`config.mk`:
```
export PLATFORM = asap7
export DESIGN_NAME = link_tx
export DESIGN_NICKNAME = d
export VERILOG_FILES = /design/src/rtl/link_tx.sv
export SDC_FILE = /design/constraint.sdc
export NUM_CORES = 1
export LEC_CHECK = 0
export ABC_AREA = 0
export BUFFER_PORTS_ARGS = -buffer_cell BUFx2_ASAP7_75t_R
export CAP_MARGIN = 40
export CORE_UTILIZATION = 64
export CORNER = BC
export DETAILED_ROUTE_END_ITERATION = 10
export PLACE_DENSITY_LB_ADDON = 0.1
export SLEW_MARGIN = 20
export SYNTH_ARGS = -nofsm -noshare
export SYNTH_HDL_FRONTEND = slang
export SYNTH_SLANG_ARGS = --single-unit
```
`constraint.sdc`:
```
# times in ps, capacitances in fF
create_clock -name clk -period 390 [get_ports clk]
set_input_delay 78 -clock clk [delete_from_list [all_inputs] [get_ports clk]]
set_output_delay 78 -clock clk [all_outputs]
set_load 10 [all_outputs]
```
`src/rtl/link_tx.sv`:
```
// Flit-to-phit link transmitter with holding FIFO and Stop & Go flow control.
// Define LINK_TX_GO_REG_EN to register Go before it gates flit starts.
module link_tx #(
   parameter int FLIT_SIZE      = 64,
   parameter int PHIT_SIZE      = 16,
   parameter int FLIT_TYPE_SIZE = 2,
   parameter int QUEUE_SIZE     = 2
) (
   input  logic                      clk,
   input  logic                      rst_n,
   input  logic [FLIT_SIZE-1:0]      FlitIn,
   input  logic [FLIT_TYPE_SIZE-1:0] FlitTypeIn,
   input  logic                      BroadcastFlitIn,
   input  logic                      ValidIn,
   output logic                      Avail,
   output logic [PHIT_SIZE-1:0]      Flit,
   output logic [FLIT_TYPE_SIZE-1:0] FlitType,
   output logic                      BroadcastFlit,
   output logic                      Valid,
   input  logic                      Go,
   output logic                      Overflow
);

   localparam int NUM_PHITS = FLIT_SIZE / PHIT_SIZE;
   localparam int PW        = $clog2(NUM_PHITS) + 1;
   localparam int QW        = $clog2(QUEUE_SIZE);
   localparam int CW        = QW + 1;
   localparam logic [PW-1:0] LAST = PW'(NUM_PHITS - 1);

   typedef enum logic {IDLE, SEND} state_t;

   logic [FLIT_SIZE-1:0]      mem_flit [QUEUE_SIZE];
   logic [FLIT_TYPE_SIZE-1:0] mem_type [QUEUE_SIZE];
   logic                      mem_bc   [QUEUE_SIZE];
   logic [QW-1:0]             wr_ptr, rd_ptr;
   logic [CW-1:0]             count_q;

   state_t                    state_q, state_d;
   logic [PW-1:0]             phit_q, phit_d;
   logic                      valid_q, valid_d;
   logic [PHIT_SIZE-1:0]      flit_q, flit_d;
   logic [FLIT_TYPE_SIZE-1:0] type_q, type_d;
   logic                      bc_q, bc_d;
   logic                      ovf_q;

   logic                      go_eff;
   logic                      wr, pop, empty;
   logic [FLIT_SIZE-1:0]      head;
   logic [PHIT_SIZE-1:0]      head_phit;

`ifdef LINK_TX_GO_REG_EN
   logic go_q;

   always_ff @(posedge clk or negedge rst_n) begin
      if (!rst_n) go_q <= 1'b0;
      else        go_q <= Go;
   end

   assign go_eff = go_q;
`else
   assign go_eff = Go;
`endif

   assign Avail     = count_q < CW'(QUEUE_SIZE);
   assign empty     = count_q == '0;
   assign wr        = ValidIn & Avail;
   assign head      = mem_flit[rd_ptr];
   assign head_phit = head[int'(phit_q) * PHIT_SIZE +: PHIT_SIZE];

   always_ff @(posedge clk or negedge rst_n) begin
      if (!rst_n) begin
         for (int i = 0; i < QUEUE_SIZE; i++) begin
            mem_flit[i] <= '0;
            mem_type[i] <= '0;
            mem_bc[i]   <= 1'b0;
         end
         wr_ptr  <= '0;
         rd_ptr  <= '0;
         count_q <= '0;
         ovf_q   <= 1'b0;
      end else begin
         if (wr) begin
            mem_flit[wr_ptr] <= FlitIn;
            mem_type[wr_ptr] <= FlitTypeIn;
            mem_bc[wr_ptr]   <= BroadcastFlitIn;
            wr_ptr           <= wr_ptr + QW'(1);
         end
         if (pop) rd_ptr <= rd_ptr + QW'(1);
         unique case ({wr, pop})
            2'b10:   count_q <= count_q + CW'(1);
            2'b01:   count_q <= count_q - CW'(1);
            default: count_q <= count_q;
         endcase
         if (ValidIn && !Avail) ovf_q <= 1'b1;
      end
   end

   // Go only gates flit starts; a started flit always runs to its last phit.
   always_comb begin
      state_d = state_q;
      phit_d  = phit_q;
      valid_d = 1'b0;
      flit_d  = flit_q;
      type_d  = type_q;
      bc_d    = bc_q;
      pop     = 1'b0;
      unique case (state_q)
         IDLE: begin
            if (!empty && go_eff) begin
               valid_d = 1'b1;
               flit_d  = head[PHIT_SIZE-1:0];
               type_d  = mem_type[rd_ptr];
               bc_d    = mem_bc[rd_ptr];
               if (NUM_PHITS == 1) begin
                  pop = 1'b1;
               end else begin
                  state_d = SEND;
                  phit_d  = PW'(1);
               end
            end
         end
         SEND: begin
            valid_d = 1'b1;
            flit_d  = head_phit;
            type_d  = mem_type[rd_ptr];
            bc_d    = mem_bc[rd_ptr];
            if (phit_q == LAST) begin
               pop    = 1'b1;
               phit_d = '0;
               if (count_q > CW'(1) && go_eff) state_d = SEND;
               else                            state_d = IDLE;
            end else begin
               phit_d = phit_q + PW'(1);
            end
         end
      endcase
   end

   always_ff @(posedge clk or negedge rst_n) begin
      if (!rst_n) begin
         state_q <= IDLE;
         phit_q  <= '0;
         valid_q <= 1'b0;
         flit_q  <= '0;
         type_q  <= '0;
         bc_q    <= 1'b0;
      end else begin
         state_q <= state_d;
         phit_q  <= phit_d;
         valid_q <= valid_d;
         flit_q  <= flit_d;
         type_q  <= type_d;
         bc_q    <= bc_d;
      end
   end

   assign Flit          = flit_q;
   assign FlitType      = type_q;
   assign BroadcastFlit = bc_q;
   assign Valid         = valid_q;
   assign Overflow      = ovf_q;

endmodule
```
==> results of run 1 <==
[power groups by stage]
stage	sequential (mW)	clock, mW	combinational [mW]
final	1.39	0.545	1.77
after global placement	1.40	0	1.73
after CTS	1.38	0.546	1.76
after detailed placement	1.40	0	1.75
after global routing	1.40	0.566	1.83
after floorplan	1.35	0	1.61
[through the flow]
stage / setup slack (ps) / instances
final: 136 / 1128
after global routing: 132 / 1128
after CTS: 142 / 1127
after detailed placement: 132 / 1095
after global placement: 134 / 1094
after floorplan: 187 / 947
[cell families after synthesis]
family                 count (synthesis)  share of synthesized area [%]
buffers and inverters                 95                           5.95
AND/OR/NAND/NOR                      270                           20.1
AO/OA/AOI/OAI                        252                           21.4
flip-flops                           163                           52.0
other                                  1                         0.0368
XOR/XNOR                               4                          0.540
[critical path: stages, from the launching register on]
cell         delay, ps
DFFASRHQNx1         55
AND3x4              47
BUFx3               55
NOR2x1              12
AO21x1              14
[final cells by class]
| type | instances | area (µm²) | area share, % |
|---|---|---|---|
| tie cells | 163 | 7.13 | 5.18 |
| well taps | 100 | 2.92 | 2.12 |
| flip-flops and latches | 163 | 61.8 | 44.9 |
| multi-input cells | 526 | 50.1 | 36.4 |
| clock inverters | 13 | 1.65 | 1.20 |
| repair buffers | 103 | 8.44 | 6.14 |
| inverters | 41 | 1.91 | 1.39 |
| clock buffers | 19 | 3.62 | 2.63 |
[how the worst max path moves through the flow]
stage	startpoint	end	depth (start not counted)	slack, ps
after floorplan	count_q[1]$_DFFE_PN0P_	mem_flit[100]$_DFFE_PN0P_	5	187
after global placement	ValidIn	mem_flit[19]$_DFFE_PN0P_	5	134
after detailed placement	ValidIn	mem_flit[29]$_DFFE_PN0P_	6	132
after CTS	phit_q[1]$_DFFE_PN0P_	Flit[11]$_DFFE_PN0P_	5	142
after global routing	phit_q[1]$_DFFE_PN0P_	Flit[11]$_DFFE_PN0P_	5	132
final	count_q[1]$_DFFE_PN0P_	mem_flit[101]$_DFFE_PN0P_	4	136
[registers in the layout, indices dropped and copies added, names as in the netlist]
register	cells
Valid	1
Overflow	1
BroadcastFlit	1
wr_ptr	1
rd_ptr	1
Flit	16
count_q	2
mem_type	4
FlitType	2
mem_flit	128
mem_bc	2
phit_q	3
state_q	1
[cells in the mapped netlist (4+ instances only)]
library cell / number / share of area [%]
BUFx4f: 10 / 0.98
INVx1: 37 / 1.4
NOR2x1: 130 / 9.6
BUFx2: 22 / 1.3
AOI21x1: 16 / 1.6
XNOR2x2: 4 / 0.54
DFFASRHQNx1: 163 / 52
AO221x2: 8 / 1.1
AND4x1: 9 / 0.77
AO33x2: 8 / 0.98
BUFx3: 14 / 1.0
OA21x2: 20 / 1.7
AO21x1: 171 / 13
AO222x2: 8 / 1.2
BUFx6f: 8 / 0.98
NAND2x1: 72 / 5.3
AO32x1: 8 / 0.79
OA22x2: 8 / 0.98
AND2x2: 53 / 3.9
[per-layer routing]
layer | wire, µm | up-vias
M7 | 0 | -
M6 | 0 | 0
M2 | 790 | 4458
M3 | 1230 | 628
M4 | 319 | 71
M1 | - | 2933
M5 | 82 | 0
==> flow_summary.json, run 1 <==
{
  "status": "complete, no violations",
  "synth_cell_types": 30,
  "placed_area_um2": 132,
  "setup-tns-final_ps": 0,
  "ant_nets": 0,
  "routedWlPerCell_um": 2.15,
  "postSynthAreaPerCell_um2": 0.151,
  "timing_hold_violations_final": 0,
  "worst_setup_path_start_kind": "flip-flop",
  "clk_latency_ps": 64,
  "remaining_drc_errors": 0,
  "path_clk_slew_ps": 13,
  "drt_iter0_drc": 261,
  "p_sw_share_pct": 38.2,
  "io_buffers": 92,
  "boundaryPins": 93,
  "final_cell_mix": "171 x AO21x1, 163 x DFFASRHQNx1, 163 x TIEHIx1, 130 x NOR2x1, 92 x BUFx2",
  "min_period_ps": 254,
  "fmax_mhz": 3940,
  "cts_resized": 0,
  "busiest_layer": "M2",
  "p_switching_mw": 1.41,
  "synthFlopType": "DFFASRHQNx1",
  "power.density_mw_per_mm2": 26900,
  "slew_violations": 0,
  "irDropWorstVdd_v": 0.00730,
  "stdcell_area_um2": 138,
  "r2r_slack_ps": 136,
  "worstSetupEndpointType": "flip-flop",
  "cts_htree_levels": 4,
  "slew_headroom_pct": 39.3,
  "grt_pass1_vias": 7430,
  "cts-hold-fix-buffers": 0,
  "rsz0062_at_grt": "no",
  "core_um2": 183,
  "rows": 50,
  "m3_usage_pct": 25.1,
  "grt.total_usage_pct": 12.3,
  "die_width_um": 15.6,
  "die_h_um": 15.6,
  "area_growth_pct": 15.8,
  "root_buffer": "BUFx4",
  "viasPerCell": 7.17,
  "gp_congestion": 0.574,
  "use_m4_pct": 3.19,
  "critical_path_class": "reg -> reg",
  "use_m2_pct": 29.0,
  "dr.pass1.iters": 4,
  "r2r-end": "mem_flit[101]$_DFFE_PN0P_",
  "internal_power_mw": 2.29,
  "fin_hold_ws_ps": 11.5,
  "grt_pass1_wl_um": 3810,
  "overflow": 0,
  "cts_sinks": 163,
  "maxCapViolCount": 0,
  "n_antenna_cell": 0,
  "netlist_area_um2": 119,
  "r2r_cells": 4,
  "layout_commonest_cell": "AO21x1",
  "ys_ff_latch": 163,
  "grt_start_max_net_pins": 72,
  "required_ps": 437,
  "seqPwrFrac_pct": 37.5,
  "period_share_pct": 65.1,
  "syn-instance-count": 785,
  "start_util_pct": 64.9,
  "nets": 1086,
  "power.share.clock_pct": 14.7,
  "wirelength_um": 2420,
  "p_total_mw": 3.70,
  "cts_buffers": 17,
  "ys_warn_count": 1,
  "drive_gt1_share_pct": 24.7,
  "p_comb_share_pct": 47.8,
  "fin_util_pct": 75.2,
  "cts_tree": "built",
  "cts_buffer_depth": 2,
  "dp_hpwl_um": 1620,
  "total_leakage_power_nw": 63.8,
  "r2r-start": "count_q[1]$_DFFE_PN0P_",
  "setup_viol": 0,
  "finClkSkew_ps": 5.54,
  "hold_path_class": "in -> async",
  "seq_area_frac_synth_pct": 52.0,
  "dieArea_um2": 244,
  "cts_setup_buffers": 0,
  "async_reset_ff_share_pct": 100,
  "path_max_fanout": 71,
  "critPathArrivalTime_ps": 301,
  "n_fill_cell": 966,
  "tightest_slew_ps": 194,
  "via_count": 8090
}
No activity file was read; power rests on OpenSTA's default activity.
==> inputs of run 2 (changes only) <==
ABC_AREA = 1   (was 0)
CORE_UTILIZATION = 54   (was 64)
clock period = 210 ps   (was 390 ps; I/O delays follow)
==> run 2 against run 1 <==
Net effect:
- utilization shrank 9.4 points
- global-route usage down 1.4 points
- critical path depth up 2
- register-to-register slack got worse by 130 ps
- worst setup slack lost 130 ps
- maximum frequency grew 25%
- sequential cell count did not move
==> flow_summary.json, run 2 <==
{
  "status": "complete, no violations",
  "synthFlopType": "DFFASRHQNx1",
  "grt_start_max_net_pins": 96,
  "period_share_pct": 96.5,
  "synth_top_cell_by_area": "DFFASRHQNx1",
  "clk_latency_ps": 67,
  "boundaryPins": 93,
  "n_fill_cell": 1283,
  "remaining_drc_errors": 0,
  "seq_area_frac_synth_pct": 47.8,
  "p_total_mw": 7.55,
  "setup_viol": 0,
  "die_h_um": 17.5,
  "nets": 1265,
  "path_max_fanout": 95,
  "finClkSkew_ps": 7.56,
  "synthDominantCellAreaShare_pct": 47.8,
  "yosysMostFrequentCell": "NAND2x1",
  "grt_pass1_vias": 8086,
  "critPathSlowestCell": "DFFASRHQNx1",
  "cp_cell_sequence": "BUFx24, NOR2x1, AOI211x1, OAI21x1, NAND2x1, AOI21x1",
  "drive_gt1_share_pct": 32.0,
  "grt.total_usage_pct": 10.9,
  "wl_m3_um": 1320,
  "crit_family": "flip-flops",
  "rows": 57,
  "required_ps": 257,
  "die_width_um": 17.5,
  "async_reset_ff_share_pct": 100,
  "root_buffer": "BUFx4",
  "setup-tns-final_ps": 0,
  "start_util_pct": 54.4,
  "cts_buffer_depth": 2,
  "postSynthAreaPerCell_um2": 0.149,
  "routedWlPerCell_um": 2.01,
  "m4WireLength_um": 240,
  "top_layer": "M5",
  "via_count": 8881,
  "io_buffers": 92,
  "ys_top_cells_by_count": "164 x NAND2x1, 163 x DFFASRHQNx1, 125 x OA21x2",
  "rsz0062_at_grt": "no",
  "overflow": 0,
  "viasPerCell": 6.72,
  "cts_buffers": 17,
  "cts_sinks": 163,
  "ys_top_cells_by_area": "DFFASRHQNx1 48%, NAND2x1 11%, OA21x2 9.9%",
  "grt_pass1_wl_um": 4210,
  "largest-register": "mem_flit",
  "min_period_ps": 203,
  "layout_commonest_cell": "BUFx2",
  "slew_violations": 0,
  "syn-instance-count": 866,
  "synth_cell_types": 30,
  "dp_hpwl_um": 1880,
  "ant_nets": 0,
  "dieArea_um2": 306,
  "path_buf_inv": 1,
  "critPathArrivalTime_ps": 250,
  "worst_setup_path_start_kind": "flip-flop",
  "hold_path_class": "in -> reg",
  "stdcell_area_um2": 156,
  "placed_area_um2": 145,
  "ys_ff_latch": 163,
  "worstSetupEndpointType": "flip-flop",
  "wirelength_um": 2650,
  "fmax_mhz": 4930,
  "irDropWorstVdd_v": 0.0200,
  "power.density_mw_per_mm2": 48300,
  "n_antenna_cell": 0,
  "cts_htree_levels": 4,
  "tightest_slew_ps": 116,
  "gp_congestion": 0.581,
  "critical_path_class": "reg -> reg",
  "maxCapViolCount": 0,
  "m2_length_um": 1030,
  "netlist_area_um2": 129,
  "total_leakage_power_nw": 75.5,
  "largest_reg_flops": 128,
  "core_um2": 238,
  "slew_headroom_pct": 63.6,
  "timing_hold_violations_final": 0,
  "drt_iter0_drc": 151,
  "final_cell_mix": "171 x BUFx2, 164 x NAND2x1, 163 x DFFASRHQNx1, 163 x TIEHIx1, 125 x OA21x2",
  "dr.pass1.iters": 3,
  "area_growth_pct": 20.8,
  "cts_tree": "built",
  "cpPeakStageDelay_ps": 51,
  "ys_warn_count": 1,
  "path_clk_slew_ps": 15
}
-- run 2: area by class of cell --
type / instances / area (µm²) / area share (%)
multi-input combinational: 593 / 59.5 / 38.1
clock inverter: 12 / 1.60 / 1.03
tap: 114 / 3.32 / 2.13
sequential: 163 / 61.8 / 39.5
inverter: 49 / 2.23 / 1.43
clock buffer: 20 / 3.79 / 2.43
tie: 163 / 7.13 / 4.56
timing repair buffer: 207 / 16.9 / 10.8
-- run 2: what timing repair did --
action                                 CTS  global route
hold buffers                            70             9
setup buffers                            0             1
gates resized for setup                  0             1
endpoints found under the hold margin  130            16
setup endpoints to repair                0            13
-- run 2: routing by layer --
metal | global-route usage [%] | vias to the layer above
M1 | - | 3326
M7 | 0 | -
M3 | 21.4 | 536
M6 | 0 | 0
M2 | 27.3 | 4952
M4 | 2.25 | 67
M5 | 2.48 | 0
-- run 2: final timing paths --
check / start / to / slack (ps) / cells past startpoint
setup / recovery: rd_ptr$_DFFE_PN0P_ / Flit[12]$_DFFE_PN0P_ / 7 / 6
hold / removal: FlitIn[37] / mem_flit[101]$_DFFE_PN0P_ / 3 / 3
setup reg to reg: rd_ptr$_DFFE_PN0P_ / Flit[12]$_DFFE_PN0P_ / 7 / 6
hold reg to reg: phit_q[2]$_DFFE_PN0P_ / phit_q[2]$_DFFE_PN0P_ / 37 / 1
max in group asynchronous: rst_n / mem_flit[61]$_DFFE_PN0P_ / 163 / 3
min in group asynchronous: rst_n / Valid$_DFF_PN0_ / 10 / 3
-- run 2: stage by stage --
step                cells  utilization, %  setup WS [ps]  hold WS, ps
detailed placement   1209            61.0           20.2         37.3
floorplan            1028               -          0.573         25.1
finish               1321            65.7           7.28         2.84
CTS                  1311            65.4           9.88         2.40
global placement     1209            61.0           24.4         37.0
global route         1321            65.7           6.01       0.0932
-- run 2: worst reg2reg max path, stage by stage (launching register included) --
cell and delay, ps:
DFFASRHQNx1 51, BUFx24 32, NOR2x1 55, AOI211x1 16, OAI21x1 16, NAND2x1 9, AOI21x1 9
-- run 2: logic make-up (layout without fill, tap and decap cells) --
logic type | Yosys count | count (layout) | share of synthesized area [%]
compound gates | 307 | 307 | 25.9
xor+xnor | 5 | 5 | 0.631
buf+inv | 109 | 288 | 6.30
flops | 163 | 163 | 47.8
other cells | 1 | 163 | 0.0338
simple gates | 281 | 281 | 19.4
-- run 2: power by group --
group / switching (mW) / internal (mW) / total (mW)
logic: 2.33 / 1.69 / 4.02
registers: 0.455 / 2.04 / 2.50
clock network: 0.498 / 0.540 / 1.04
==> inputs of run 3 (changes only) <==
CORE_UTILIZATION = 60   (was 54)
GPL_TIMING_DRIVEN = 0   (was unset)
clock period = 230 ps   (was 210 ps; I/O delays follow)
==> run 3 against run 2 <==
Net effect:
- combinational power shrank 5.0%
- largest power group unchanged
- power is 6.7% lower
- sequential cell count stayed put
- utilization up 7.9 points
- critical path depth down 1
- clock-buffer cell count rose by 2
- highest routed layer unchanged
- wire length grew 7.7%
- clock power fell by 6%
==> flow_summary.json, run 3 (synthesized netlist as in run 2, its figures left out) <==
{
  "die_width_um": 16.7,
  "grt.total_usage_pct": 12.7,
  "critPathArrivalTime_ps": 251,
  "rsz0062_at_grt": "no",
  "r2r_cells": 5,
  "wirelength_um": 2860,
  "n_antenna_cell": 0,
  "r2r_slack_ps": 26,
  "via_count": 9140,
  "fin_util_pct": 73.7,
  "viasPerCell": 6.87,
  "clk_latency_ps": 62,
  "largest-register": "mem_flit",
  "overflow": 0,
  "tightest_slew_ps": 135,
  "grt_pass1_vias": 8457,
  "path_clk_slew_ps": 13,
  "cts_resized": 0,
  "worstSetupEndpointType": "flip-flop",
  "layout_commonest_cell": "BUFx2",
  "ant_nets": 0,
  "r2r-end": "mem_flit[124]$_DFFE_PN0P_",
  "io_buffers": 92,
  "fmax_mhz": 4900,
  "rows": 54,
  "cts_htree_levels": 4,
  "maxCapViolCount": 0,
  "m4WireLength_um": 371,
  "largest_reg_flops": 128,
  "min_period_ps": 204,
  "final_cell_mix": "189 x BUFx2, 164 x NAND2x1, 163 x DFFASRHQNx1, 163 x TIEHIx1, 125 x OA21x2",
  "crit_path_start": "count_q[1]$_DFFE_PN0P_",
  "cts_buffers": 17,
  "power.density_mw_per_mm2": 44800,
  "slew_headroom_pct": 57.8,
  "n_fill_cell": 1159,
  "setup_viol": 0,
  "irDropWorstVdd_v": 0.0111,
  "cts_buffer_depth": 2,
  "die_h_um": 16.7,
  "finalWorstSetupSlack_ps": 25.8,
  "setup-tns-final_ps": 0,
  "layoutNonFillerInstCount": 1330,
  "dr.pass1.iters": 6,
  "drive_gt1_share_pct": 32.7,
  "finClkSkew_ps": 3.63,
  "endpoint": "mem_flit[124]$_DFFE_PN0P_",
  "slew_violations": 0,
  "dieArea_um2": 278,
  "drt_iter0_drc": 151,
  "cts_tree": "built",
  "m2_length_um": 923,
  "cts_sinks": 163,
  "placed_area_um2": 147,
  "routedWlPerCell_um": 2.15,
  "root_buffer": "BUFx4",
  "nets": 1281,
  "dp_hpwl_um": 2100,
  "top_layer": "M5",
  "critical_path_class": "reg -> reg",
  "required_ps": 277,
  "wl_m3_um": 1480,
  "boundaryPins": 93,
  "total_leakage_power_nw": 76.8,
  "grt_start_max_net_pins": 58,
  "path_max_fanout": 10,
  "worst_setup_path_start_kind": "flip-flop",
  "r2r-start": "count_q[1]$_DFFE_PN0P_",
  "dp_worst_setup_slack_ps": 32.5,
  "status": "complete, no violations",
  "dp_cells": 1230,
  "stdcell_area_um2": 157,
  "area_growth_pct": 21.5,
  "start_util_pct": 60.6,
  "grt_pass1_wl_um": 4440,
  "timing_hold_violations_final": 0,
  "hold_path_class": "in -> async",
  "p_total_mw": 7.04,
  "remaining_drc_errors": 0,
  "core_um2": 213,
  "gp_congestion": 0.589,
  "fin_hold_ws_ps": 1.45,
  "period_share_pct": 88.8
}
## run 3: cell count changes in the layout (fill, tap and decap cells not counted), sizes merged
cell     before  now
INV          59   58
CKINVDC       2    0
BUF         227  245
## run 3: metal layers
| layer | vias up | track usage, % |
|---|---|---|
| M7 | - | 0 |
| M6 | 0 | 0 |
| M5 | 0 | 3.38 |
| M4 | 83 | 2.76 |
| M3 | 701 | 26.5 |
| M2 | 4998 | 29.8 |
| M1 | 3358 | - |
## run 3: timing repair
item,CTS,global route
setup buffers,0,0
hold endpoints to repair,115,4
hold buffers,65,4
## run 3: worst min path at each step
stage / endpoint / slack (ps)
2_1_floorplan: BroadcastFlit$_DFFE_PN0P_ / 29
3_3_place_gp: phit_q[2]$_DFFE_PN0P_ / 37
3_5_place_dp: phit_q[2]$_DFFE_PN0P_ / 38
4_1_cts: mem_flit[13]$_DFFE_PN0P_ / 0.05
5_1_grt: Valid$_DFF_PN0_ / 4
6_report: Valid$_DFF_PN0_ / 1
## run 3: worst max-delay path, cell delays in order, from the launching register on
cell and delay, ps:
DFFASRHQNx1 59, AND2x6 31, NAND2x2 16, BUFx4f 22, BUFx2 30, OA21x2 22
## run 3: where the power goes
part	internal [mW]	total [mW]	switching, mW
Clock	0.547	0.976	0.429
Sequential	1.87	2.25	0.387
Combinational	1.59	3.82	2.23
Total	4.00	7.04	3.04
## run 3: cell type report
cell class,count,area [µm²],area share [%]
tie,163,7.13,4.54
clock inverter,9,0.816,0.519
tap,108,3.15,2.00
inverter,49,2.23,1.42
clock buffer,22,4.32,2.75
sequential,163,61.8,39.3
multi-input combinational,593,59.4,37.8
buffer,60,5.92,3.77
timing repair buffer,163,12.4,7.89
